### src/rtl/ex_mem_pipe_stage.sv
// ex_mem_pipe_stage: elastic EX/MEM register with optional 2-entry skid buffer, flush and bubble control
module ex_mem_pipe_stage #(
  parameter int DATA_W = 32,
  parameter int CTRL_W = 8,
  parameter int REG_W = 5,
  parameter logic [CTRL_W-1:0] CTRL_NOP = 1,
  parameter int SKID = 1
) (
  input  logic              clk,
  input  logic              reset,
  input  logic              flush,
  input  logic              in_valid,
  output logic              in_ready,
  input  logic [DATA_W-1:0] pc_4_in,
  input  logic [DATA_W-1:0] alu_in,
  input  logic [DATA_W-1:0] sw_in,
  input  logic [CTRL_W-1:0] control_in,
  input  logic [REG_W-1:0]  regdst_in,
  output logic              out_valid,
  input  logic              out_ready,
  output logic [DATA_W-1:0] pc_4_out,
  output logic [DATA_W-1:0] alu_out,
  output logic [DATA_W-1:0] sw_out,
  output logic [CTRL_W-1:0] control_out,
  output logic [REG_W-1:0]  regdst_out,
  output logic [1:0]        occupancy
);
  localparam int W = 3*DATA_W + CTRL_W + REG_W;
  localparam logic [W-1:0] RST = {{3*DATA_W{1'b0}}, CTRL_NOP, {REG_W{1'b0}}};
  typedef enum logic [1:0] {EMPTY = 2'd0, ONE = 2'd1, TWO = 2'd2} state_t;
  state_t state, state_n;
  logic [W-1:0] head, skid, din;
  logic rdy, acc, iss, ld_in, ld_skid, ld_head_skid;
  assign din = {pc_4_in, alu_in, sw_in, control_in, regdst_in};
  assign {pc_4_out, alu_out, sw_out, control_out, regdst_out} = head;
  assign out_valid = state != EMPTY;
  assign occupancy = state;
  assign in_ready = (SKID != 0) ? rdy : (!out_valid || out_ready);
  assign acc = in_valid && in_ready;
  assign iss = out_valid && out_ready;
  always_comb begin
    state_n = state;
    ld_in = 1'b0;
    ld_skid = 1'b0;
    ld_head_skid = 1'b0;
    case (state)
      EMPTY: if (acc) begin state_n = ONE; ld_in = 1'b1; end
      ONE:
        if (acc && iss) ld_in = 1'b1;
        else if (acc) begin state_n = TWO; ld_skid = 1'b1; end
        else if (iss) state_n = EMPTY;
      TWO: if (iss) begin state_n = ONE; ld_head_skid = 1'b1; end
      default: state_n = EMPTY;
    endcase
    if (flush) begin
      state_n = EMPTY;
      ld_in = 1'b0;
      ld_skid = 1'b0;
      ld_head_skid = 1'b0;
    end
  end
  always_ff @(posedge clk or negedge reset) begin
    if (!reset) begin
      state <= EMPTY;
      rdy <= 1'b1;
      head <= RST;
      skid <= '0;
    end else begin
      state <= state_n;
      rdy <= state_n != TWO;
      if (ld_in) head <= din;
      else if (ld_head_skid) head <= skid;
      if (state_n == EMPTY) head[REG_W +: CTRL_W] <= CTRL_NOP;
      if (ld_skid) skid <= din;
    end
  end
endmodule

### config.mk
export PLATFORM = ihp-sg13g2
export DESIGN_NAME = ex_mem_pipe_stage
export DESIGN_NICKNAME = d
export VERILOG_FILES = /design/src/rtl/ex_mem_pipe_stage.sv
export SDC_FILE = /design/constraint.sdc
export NUM_CORES = 1
export LEC_CHECK = 0
export BUFFER_PORTS_ARGS = -buffer_cell sg13g2_buf_4
export CAP_MARGIN = 20
export CORE_UTILIZATION = 50
export CTS_CLUSTER_DIAMETER = 50
export DETAILED_ROUTE_END_ITERATION = 12
export GPL_ROUTABILITY_DRIVEN = 0
export GPL_TIMING_DRIVEN = 0
export PLACE_DENSITY = 0.88
export SLEW_MARGIN = 20
export SYNTH_ARGS = -nofsm -noshare
export SYNTH_HDL_FRONTEND = slang
export SYNTH_SLANG_ARGS = --single-unit
### constraint.sdc
create_clock -name clk -period 1.1 [get_ports clk]
set_input_delay 0 -clock clk [delete_from_list [all_inputs] [get_ports clk]]
set_output_delay 0 -clock clk [all_outputs]
set_load 0.03 [all_outputs]
==> results of run 1 <==
## metrics by stage
step | total power [mW] | hold slack (ps) | util (%) | std cells | cell area (um^2)
2_1_floorplan | 16.1 | 97.0 | - | 909 | 19400
5_1_grt | 29.2 | 38.1 | 80.4 | 1506 | 30400
3_3_place_gp | 17.8 | 198 | 59.9 | 1134 | 22700
4_1_cts | 28.2 | 2.23 | 79.0 | 1491 | 29900
3_5_place_dp | 18.1 | 199 | 62.7 | 1278 | 23700
6_report | 28.6 | 42.8 | 80.4 | 1506 | 30400
## flip-flops by register name (all words and copies together), names as in the netlist
signal,flops
skid,109
head,109
in_ready,1
occupancy,2
## worst max path at each step
stage | from | slack (ps) | to | depth (start not counted)
floorplan | occupancy[0] | -30 | head[0] | 8
global placement | reset | -570 | head[85] | 1
detailed placement | in_ready | -1060 | skid[17] | 10
CTS | in_ready | -140 | skid[54] | 10
global route | occupancy[0] | -270 | head[48] | 8
finish | occupancy[0] | -230 | head[83] | 7
## final cells by class
cell class | count | share of cell area (%)
sequential | 221 | 35.6
timing repair buffer | 531 | 27.9
multi-input combinational | 572 | 22.6
clock buffer | 57 | 7.50
buffer | 109 | 6.04
clock inverter | 13 | 0.322
inverter | 3 | 0.0716
## repair_timing
item | 4_1_cts | 5_1_grt
pin swaps | 83 | 23
resized for setup | 254 | 53
hold buffers | 109 | 1
setup endpoints to repair | 235 | 248
setup buffers | 36 | 18
hold endpoints to repair | 216 | 1
## worst max-delay path: stages, from the launching register on
cell and delay (ps):
dfrbpq_2 190, nor2b_2 100, or4_1 250, buf_8 100, buf_1 90, buf_4 100, buf_8 90, a221oi_1 230
## layer usage
layer | vias up | global-route usage, %
Metal1 | 4823 | -
Metal2 | 5343 | 38.3
Metal4 | 8 | 1.24
Metal3 | 688 | 19.4
Metal5 | - | 0.0512
## power by group
part,internal [mW],total [mW],switching [mW]
combinational,2.54,4.80,2.27
clock,6.65,9.63,2.99
sequential,13.3,14.1,0.820
total,22.5,28.6,6.07
## cell usage after synthesis
cell	number
xnor2_1	1
nand4_1	9
buf_8	7
buf_2	4
nor2_2	1
nor3_1	202
dfrbpq_1	221
a221oi_1	101
xor2_1	1
inv_2	1
nand2b_1	2
nor2b_1	9
or3_1	1
a21oi_1	101
buf_1	73
nand2_1	3
or2_1	2
buf_16	21
nand3b_1	1
or4_1	1
nor2_1	2
nor2b_2	2
o21ai_1	1
mux2_1	109
buf_4	8
nand3_1	23
inv_1	2
## cell families (layout without fill, tap and decap cells)
family,after synthesis,count (layout),synth area share (%)
AOI/OAI and AO/OA,203,203,12.3
xor gates and xnor gates,2,2,0.150
buffers and inverters,116,713,9.37
DFF,221,221,55.8
muxes,109,109,10.2
and+or+nand+nor,258,258,12.2
==> impl_metrics.json, run 1 <==
{
  "cts.clk_slew.worst_paths_ps": 30,
  "dr.pass1.iters": 5,
  "dr_wl_metal4_um": 5240,
  "rsz0062_at_grt": "true",
  "final_common_cell": "buf_4",
  "vdd_drop_max_mv": 19.6,
  "clock_path_buffers": 3,
  "h-tree-depth": 3,
  "die_x_um": 232,
  "port_buffers": 225,
  "hold_depth": 5,
  "layout_min_cycle_time_ps": 1330,
  "clockRootBuffer": "buf_8",
  "layout.nets": 1596,
  "r2r-start": "occupancy[0]",
  "postSynthRegisterBits": 221,
  "ys_warn_count": 1,
  "failed_checks": "setup timing",
  "r2r_slack_ps": -230,
  "tap_cells": 0,
  "timing.slew.headroom_pct": 86.0,
  "viasPerCell": 7.21,
  "ys_types": 27,
  "setup_viol": 211,
  "syn2layout_area_growth_pct": 56.7,
  "metal2Wirelength_um": 31200,
  "yosysTopAreaCell": "dfrbpq_1",
  "cap_violations": 0,
  "syn_avg_cell_area_um2": 21.4,
  "drv_fanout": 0,
  "synth_top_area_share_pct": 55.8,
  "fin_ws_ps": -226,
  "min_from": "flush",
  "core_area_mm2": 0.0378,
  "metal3WireLength_um": 23400,
  "synth_fp_nets": 1023,
  "synthCells": 909,
  "cts_buffers": 44,
  "seq_area_mm2": 0.0108,
  "final_layout_size_suffix_gt1_share_pct": 31.8,
  "hold_end": "head[9]",
  "post-route-period-util_pct": 121,
  "drv_slew": 0,
  "io_pins": 227,
  "synth.area.top_cells": "dfrbpq_1 (56%), mux2_1 (10%), nor3_1 (9.4%)",
  "powerDensity_mw_per_mm2": 939,
  "hpwlAfterDp_um": 38600,
  "num_vias": 10900,
  "layout_common_cells": "buf_4 (257), dfrbpq_1 (218), nor3_1 (192)",
  "cts_tree": "built",
  "leakage_nw": 873,
  "routed.top_layer": "Metal5",
  "ant_nets": 0,
  "post_drt_wl_per_cell_um": 39.8,
  "pre_cts_slack_ps": -1060,
  "hold_violations": 0,
  "path_class": "reg2reg",
  "path_max_fanout": 8,
  "ys_seq_area_share_pct": 55.8,
  "start_util_pct": 51.3,
  "startpoint_type": "flip-flop",
  "multi_input_area_mm2": 0.00687,
  "grt_antenna_before_repair": 0,
  "cp.arrival_ps": 1440,
  "grt.total_usage_pct": 14.2,
  "skew_ps": 10.6,
  "tns_ps": -27570,
  "cts_sinks": 221,
  "finalWirelength_um": 59900,
  "cp_data_required_time_ps": 1220,
  "drtIter0Drc": 1157,
  "clock_latency_ps": 300,
  "die_h_um": 232,
  "grt_pass1_wl_um": 88400,
  "critPathCaptureType": "flip-flop",
  "rows": 51,
  "rr_worst_depth": 7,
  "netlist_area_mm2": 0.0194,
  "nFillCells": 1112,
  "r2r-end": "head[83]",
  "worst_slew_pin_slew_ps": 352,
  "antenna_cells": 0,
  "dieArea_mm2": 0.0538,
  "overflow": 0,
  "drc": 0,
  "grt_max_degree": 9,
  "grt_pass1_vias": 10900,
  "status": "complete, but fails checks",
  "hp-class": "in2reg",
  "clock.fmax_ghz": 0.754
}
No activity file was read; power rests on OpenSTA's default activity.
==> run 2, diff against run 1 <==
--- a/config.mk
+++ b/config.mk
@@ -7,12 +7,12 @@
 export LEC_CHECK = 0
 export BUFFER_PORTS_ARGS = -buffer_cell sg13g2_buf_4
 export CAP_MARGIN = 20
-export CORE_UTILIZATION = 50
+export CORE_UTILIZATION = 60
 export CTS_CLUSTER_DIAMETER = 50
 export DETAILED_ROUTE_END_ITERATION = 12
 export GPL_ROUTABILITY_DRIVEN = 0
 export GPL_TIMING_DRIVEN = 0
-export PLACE_DENSITY = 0.88
+export PLACE_DENSITY = 0.95
 export SLEW_MARGIN = 20
 export SYNTH_ARGS = -nofsm -noshare
 export SYNTH_HDL_FRONTEND = slang
==> constraint.sdc (replaced) <==
create_clock -name clk -period 1.66 [get_ports clk]
set_input_delay 0 -clock clk [delete_from_list [all_inputs] [get_ports clk]]
set_output_delay 0 -clock clk [all_outputs]
set_load 0.03 [all_outputs]
==> run 2 against run 1 <==
The flow now finishes without violations. Clock skew fell by 2.2 ps. Sequential power decreased by 33%. Flip-flop and latch count did not move. Register-to-register slack better by 230 ps. Core utilization rose by 5.4 points. Critical endpoint is now head[51]. Highest routed layer unchanged.
==> impl_metrics.json, run 2 (synthesized netlist as in run 1, its figures left out) <==
{
  "clock_path_buffers": 3,
  "num_vias": 11200,
  "drc": 0,
  "r2r-start": "occupancy[0]",
  "cp.arrival_ps": 1780,
  "final_layout_size_suffix_gt1_share_pct": 23.4,
  "grt_max_degree": 11,
  "cts_tree": "built",
  "setup_viol": 0,
  "hold_violations": 0,
  "power_mw": 17.5,
  "rr_worst_depth": 10,
  "clock_latency_ps": 290,
  "path_max_fanout": 8,
  "hold_ws_ps": 43.3,
  "clock.fmax_ghz": 0.604,
  "seq_area_mm2": 0.0108,
  "timing.slew.headroom_pct": 83.9,
  "h-tree-depth": 3,
  "cts_sinks": 221,
  "layout.nets": 1542,
  "overflow": 0,
  "cts.clk_slew.worst_paths_ps": 30,
  "finalWirelength_um": 61500,
  "hpwlAfterDp_um": 37700,
  "post-route-period-util_pct": 99.8,
  "p_switching_mw": 3.85,
  "r2r-end": "head[51]",
  "io_pins": 227,
  "pwr-share-seq_pct": 53.5,
  "cap_violations": 0,
  "startpoint_type": "flip-flop",
  "post_drt_wl_per_cell_um": 42.9,
  "swShare_pct": 21.9,
  "dr.pass1.iters": 5,
  "critPathCaptureType": "flip-flop",
  "dieArea_mm2": 0.0462,
  "crit_cells": 10,
  "r2r_slack_ps": 4,
  "tns_ps": 0,
  "layout_min_cycle_time_ps": 1660,
  "cp-endpoint": "head[51]",
  "drv_fanout": 0,
  "status": "completed",
  "crit_chain": "buf_8, nor2b_2, buf_8, or4_1, buf_4, buf_16, buf_4, buf_16, buf_1, a221oi_1",
  "die_x_um": 215,
  "port_buffers": 225,
  "tap_cells": 0,
  "nFillCells": 792,
  "die_h_um": 215,
  "start_util_pct": 60.9,
  "drtIter0Drc": 1150,
  "critPathTopFamily": "buffers and inverters",
  "grt_pass1_wl_um": 89400,
  "core_area_mm2": 0.0319,
  "crit_path_start": "occupancy[0]",
  "clkPwrFrac_pct": 29.3,
  "grt_antenna_before_repair": 0,
  "p_comb_share_pct": 17.1,
  "clockRootBuffer": "buf_8",
  "syn2layout_area_growth_pct": 41.0,
  "drv_slew": 0,
  "leakage_nw": 624,
  "grt.total_usage_pct": 17.1,
  "layout.cells.non_filler": 1436,
  "layout_common_cells": "buf_4 (237), dfrbpq_1 (221), nor3_1 (202)",
  "multi_input_area_mm2": 0.00677,
  "skew_ps": 8.39,
  "powerDensity_mw_per_mm2": 641,
  "internal_power_mw": 13.7,
  "vdd_drop_max_mv": 14.1,
  "grt_pass1_vias": 11000,
  "path_class": "reg2reg",
  "crit_buf_inv": 7,
  "worst_slew_pin_slew_ps": 403,
  "antenna_cells": 0,
  "rows": 47,
  "critPathSlowestCell": "a221oi_1",
  "viasPerCell": 7.80,
  "cts_buffers": 39,
  "dp.cells": 1277,
  "cts_setup_buffers": 0,
  "cp_data_required_time_ps": 1780,
  "max_stage_delay_ps": 210,
  "ant_nets": 0,
  "hp-class": "in2reg",
  "final_common_cell": "buf_4"
}
==> run 2: cell count changes in the layout (fill, tap and decap cells not counted), moves of 3 or more <==
cell      change
dfrbpq_2      -3
buf_2        -17
nor3_2       -10
dfrbpq_1      +3
buf_1        +56
buf_4        -20
a21oi_1       +3
a21oi_2       -3
nor3_1       +10
buf_16       -43
buf_8        -37
inv_2         -5
inv_4         -3
==> run 2: stage by stage <==
step / utilization (%) / setup slack (ps) / instance area, um^2
after floorplan: - / 484 / 19400
after global placement: 71.1 / 35.2 / 22700
after detailed placement: 74.4 / -508 / 23700
after CTS: 85.7 / 3.94 / 27300
after global routing: 85.8 / -4.59 / 27400
final: 85.8 / 3.63 / 27400
==> run 2: what timing repair did <==
| item | in CTS | in global routing |
|---|---|---|
| hold buffers | 109 | 0 |
| gates resized for setup | 14 | 14 |
| endpoints found under the hold margin | 196 | 0 |
| pin swaps | 0 | 5 |
| endpoints found under the setup margin | 161 | 118 |
==> run 2: final cells by class <==
type                            count  share of cell area, %
Sequential cell                   221                   39.6
Multi-Input combinational cell    572                   24.7
Timing Repair Buffer              478                   22.5
Buffer                            113                   6.58
Clock buffer                       44                   6.42
Clock inverter                      5                  0.119
Inverter                            3                 0.0663
==> run 2: how the worst min path moves through the flow <==
stage | from | endpoint | slack, ps | cells past startpoint
6_report | flush | head[9] | 40 | 5
3_5_place_dp | sw_in[6] | skid[19] | 200 | 2
2_1_floorplan | reset | head[0] | 100 | 0
4_1_cts | flush | head[5] | 20 | 5
5_1_grt | flush | head[5] | 30 | 5
3_3_place_gp | pc_4_in[3] | skid[80] | 200 | 2
==> run 2: routing by layer <==
metal | wire length (um) | up-vias | GRT usage, %
Metal5 | 284 | - | 0
Metal4 | 7670 | 48 | 2.88
Metal3 | 24300 | 1063 | 23.8
Metal2 | 29300 | 5390 | 44.0
Metal1 | - | 4703 | -
==> run 2: power by group through the flow <==
stage	clock (mW)	combinational, mW	sequential, mW
finish	5.14	3.01	9.39
global route	5.28	3.15	9.45
CTS	5.03	2.87	9.32
detailed placement	0	2.66	9.33
global placement	0	2.48	9.30
floorplan	0	1.02	9.63
==> run 2: worst register-to-register path: stages, from the launching register on <==
cell	delay, ps
dfrbpq_1	200
buf_8	100
nor2b_2	90
buf_8	80
or4_1	180
buf_4	100
buf_16	80
buf_4	170
buf_16	120
buf_1	170
a221oi_1	220
==> run 3, diff against run 2 <==
--- a/config.mk
+++ b/config.mk
@@ -8,6 +8,7 @@
 export BUFFER_PORTS_ARGS = -buffer_cell sg13g2_buf_4
 export CAP_MARGIN = 20
 export CORE_UTILIZATION = 60
+export CTS_BUF_LIST = sg13g2_buf_4 sg13g2_buf_8
 export CTS_CLUSTER_DIAMETER = 50
 export DETAILED_ROUTE_END_ITERATION = 12
 export GPL_ROUTABILITY_DRIVEN = 0
==> run 3 against run 2 <==
Clock power down 34%. First-iteration DRC count up 4.6%. Clock-buffer cell count down 1. Critical path type unchanged. Routed wire length down 4.2%. Worst hold slack better by 12 ps. Sequential share of layout area up 1.1 points. Register-to-register slack better by 30 ps. Critical endpoint is now head[60]. Total power down 10%. Non-clock buffer count unchanged.
==> impl_metrics.json, run 3 (synthesized netlist as in run 1, its figures left out) <==
{
  "hold_depth": 5,
  "dieArea_mm2": 0.0462,
  "syn2layout_area_growth_pct": 37.3,
  "num_vias": 10900,
  "h-tree-depth": 3,
  "rsz0062_at_grt": "false",
  "drv_slew": 0,
  "grt_max_degree": 11,
  "worst_slew_pin_slew_ps": 397,
  "overflow": 0,
  "io_pins": 227,
  "vdd_drop_max_mv": 14.6,
  "cp.arrival_ps": 1730,
  "setup_viol": 0,
  "clock_path_buffers": 3,
  "critPathCaptureType": "flip-flop",
  "stdcell_area_mm2": 0.0266,
  "path_max_fanout": 8,
  "drtIter0Drc": 1203,
  "drc": 0,
  "cts.clk_slew.worst_paths_ps": 40,
  "fin_ws_ps": 38.0,
  "final_layout_size_suffix_gt1_share_pct": 23.7,
  "pwr-share-seq_pct": 59.4,
  "clockRootBuffer": "buf_8",
  "start_util_pct": 60.9,
  "cts_tree": "built",
  "grt_pass1_wl_um": 88000,
  "clock_latency_ps": 280,
  "cts_setup_buffers": 0,
  "die_h_um": 215,
  "powerDensity_mw_per_mm2": 591,
  "swShare_pct": 22.3,
  "pre_cts_slack_ps": -508,
  "internal_power_mw": 12.2,
  "clkPwrFrac_pct": 21.7,
  "core_area_mm2": 0.0319,
  "cp_data_required_time_ps": 1770,
  "dr.pass1.iters": 5,
  "hold_violations": 0,
  "port_buffers": 225,
  "cap_violations": 0,
  "layout.nets": 1542,
  "p_comb_share_pct": 18.9,
  "hp-class": "in2reg",
  "cts_buffers": 39,
  "grt.total_usage_pct": 16.7,
  "startpoint_type": "flip-flop",
  "rows": 47,
  "grt_antenna_before_repair": 0,
  "timing.slew.headroom_pct": 84.2,
  "p_switching_mw": 3.51,
  "layout_min_cycle_time_ps": 1620,
  "rr_worst_depth": 10,
  "layout_common_cells": "buf_4 (233), dfrbpq_1 (221), nor3_1 (200)",
  "placed_cell_area_mm2": 0.0237,
  "tns_ps": 0,
  "leakage_nw": 635,
  "status": "completed",
  "drv_fanout": 0,
  "hpwlAfterDp_um": 37700,
  "post_drt_wl_per_cell_um": 41.1,
  "cts_sinks": 221,
  "finalWirelength_um": 59000,
  "path_class": "reg2reg",
  "die_x_um": 215,
  "final_common_cell": "buf_4",
  "grt_pass1_vias": 10900,
  "skew_ps": 9.45,
  "ant_nets": 0,
  "clock.fmax_ghz": 0.617,
  "antenna_cells": 0,
  "viasPerCell": 7.59,
  "tap_cells": 0,
  "post-route-period-util_pct": 97.7
}
run 3: power by group through the flow:
stage,clock (mW),combinational [mW],sequential (mW)
after global routing,3.56,3.13,9.42
after global placement,0,2.48,9.30
after CTS,3.31,2.86,9.29
final,3.41,2.97,9.36
after floorplan,0,1.02,9.63
after detailed placement,0,2.66,9.33
run 3: worst paths after layout:
path / slack (ps) / start / endpoint
min in group asynchronous: 290 / reset / skid[75]
max: 40 / occupancy[0] / head[60]
min: 60 / flush / head[5]
max reg2reg: 40 / occupancy[0] / head[60]
max in group asynchronous: 690 / reset / head[56]
min reg2reg: 320 / skid[19] / skid[19]
run 3: area by class of cell:
cell class | instances | area, um^2
buffer | 113 | 1800
clock buffer | 43 | 1010
clock inverter | 6 | 43.5
fill | 908 | 5250
inverter | 3 | 18.1
multi-input combinational | 572 | 6780
sequential | 221 | 10800
timing repair buffer | 478 | 6160
run 3: routing by layer:
| metal | track usage [%] | part of all wire (%) | vias up | wire, um |
|---|---|---|---|---|
| Metal5 | 0 | 0.081 | - | 48 |
| Metal4 | 2.50 | 11 | 10 | 6670 |
| Metal3 | 22.9 | 40 | 916 | 23500 |
| Metal2 | 43.9 | 49 | 5270 | 28800 |
| Metal1 | - | - | 4700 | - |
run 3: worst max-delay path, stage by stage, from the launching register on:
cell	delay, ps
dfrbpq_1	200
buf_8	90
nor2b_2	90
buf_8	80
or4_1	190
buf_4	110
buf_16	80
buf_8	120
buf_16	100
buf_1	160
a221oi_1	230
run 3: through the flow:
step           hold slack, ps  utilization (%)  power, mW  std cells
6_report                 55.7             83.6       15.7       1436
5_1_grt                  45.1             83.6       16.1       1436
4_1_cts                  29.0             83.3       15.5       1435
3_5_place_dp              199             74.4       12.0       1277
3_3_place_gp              198             71.1       11.8       1134
2_1_floorplan            97.0                -       10.6        909
run 3: what timing repair did:
action                                  CTS  global route
hold buffers                            109             0
endpoints found under the hold margin   164             0
pin swaps                                 0             2
endpoints found under the setup margin  161           144
resized for setup                        11            19
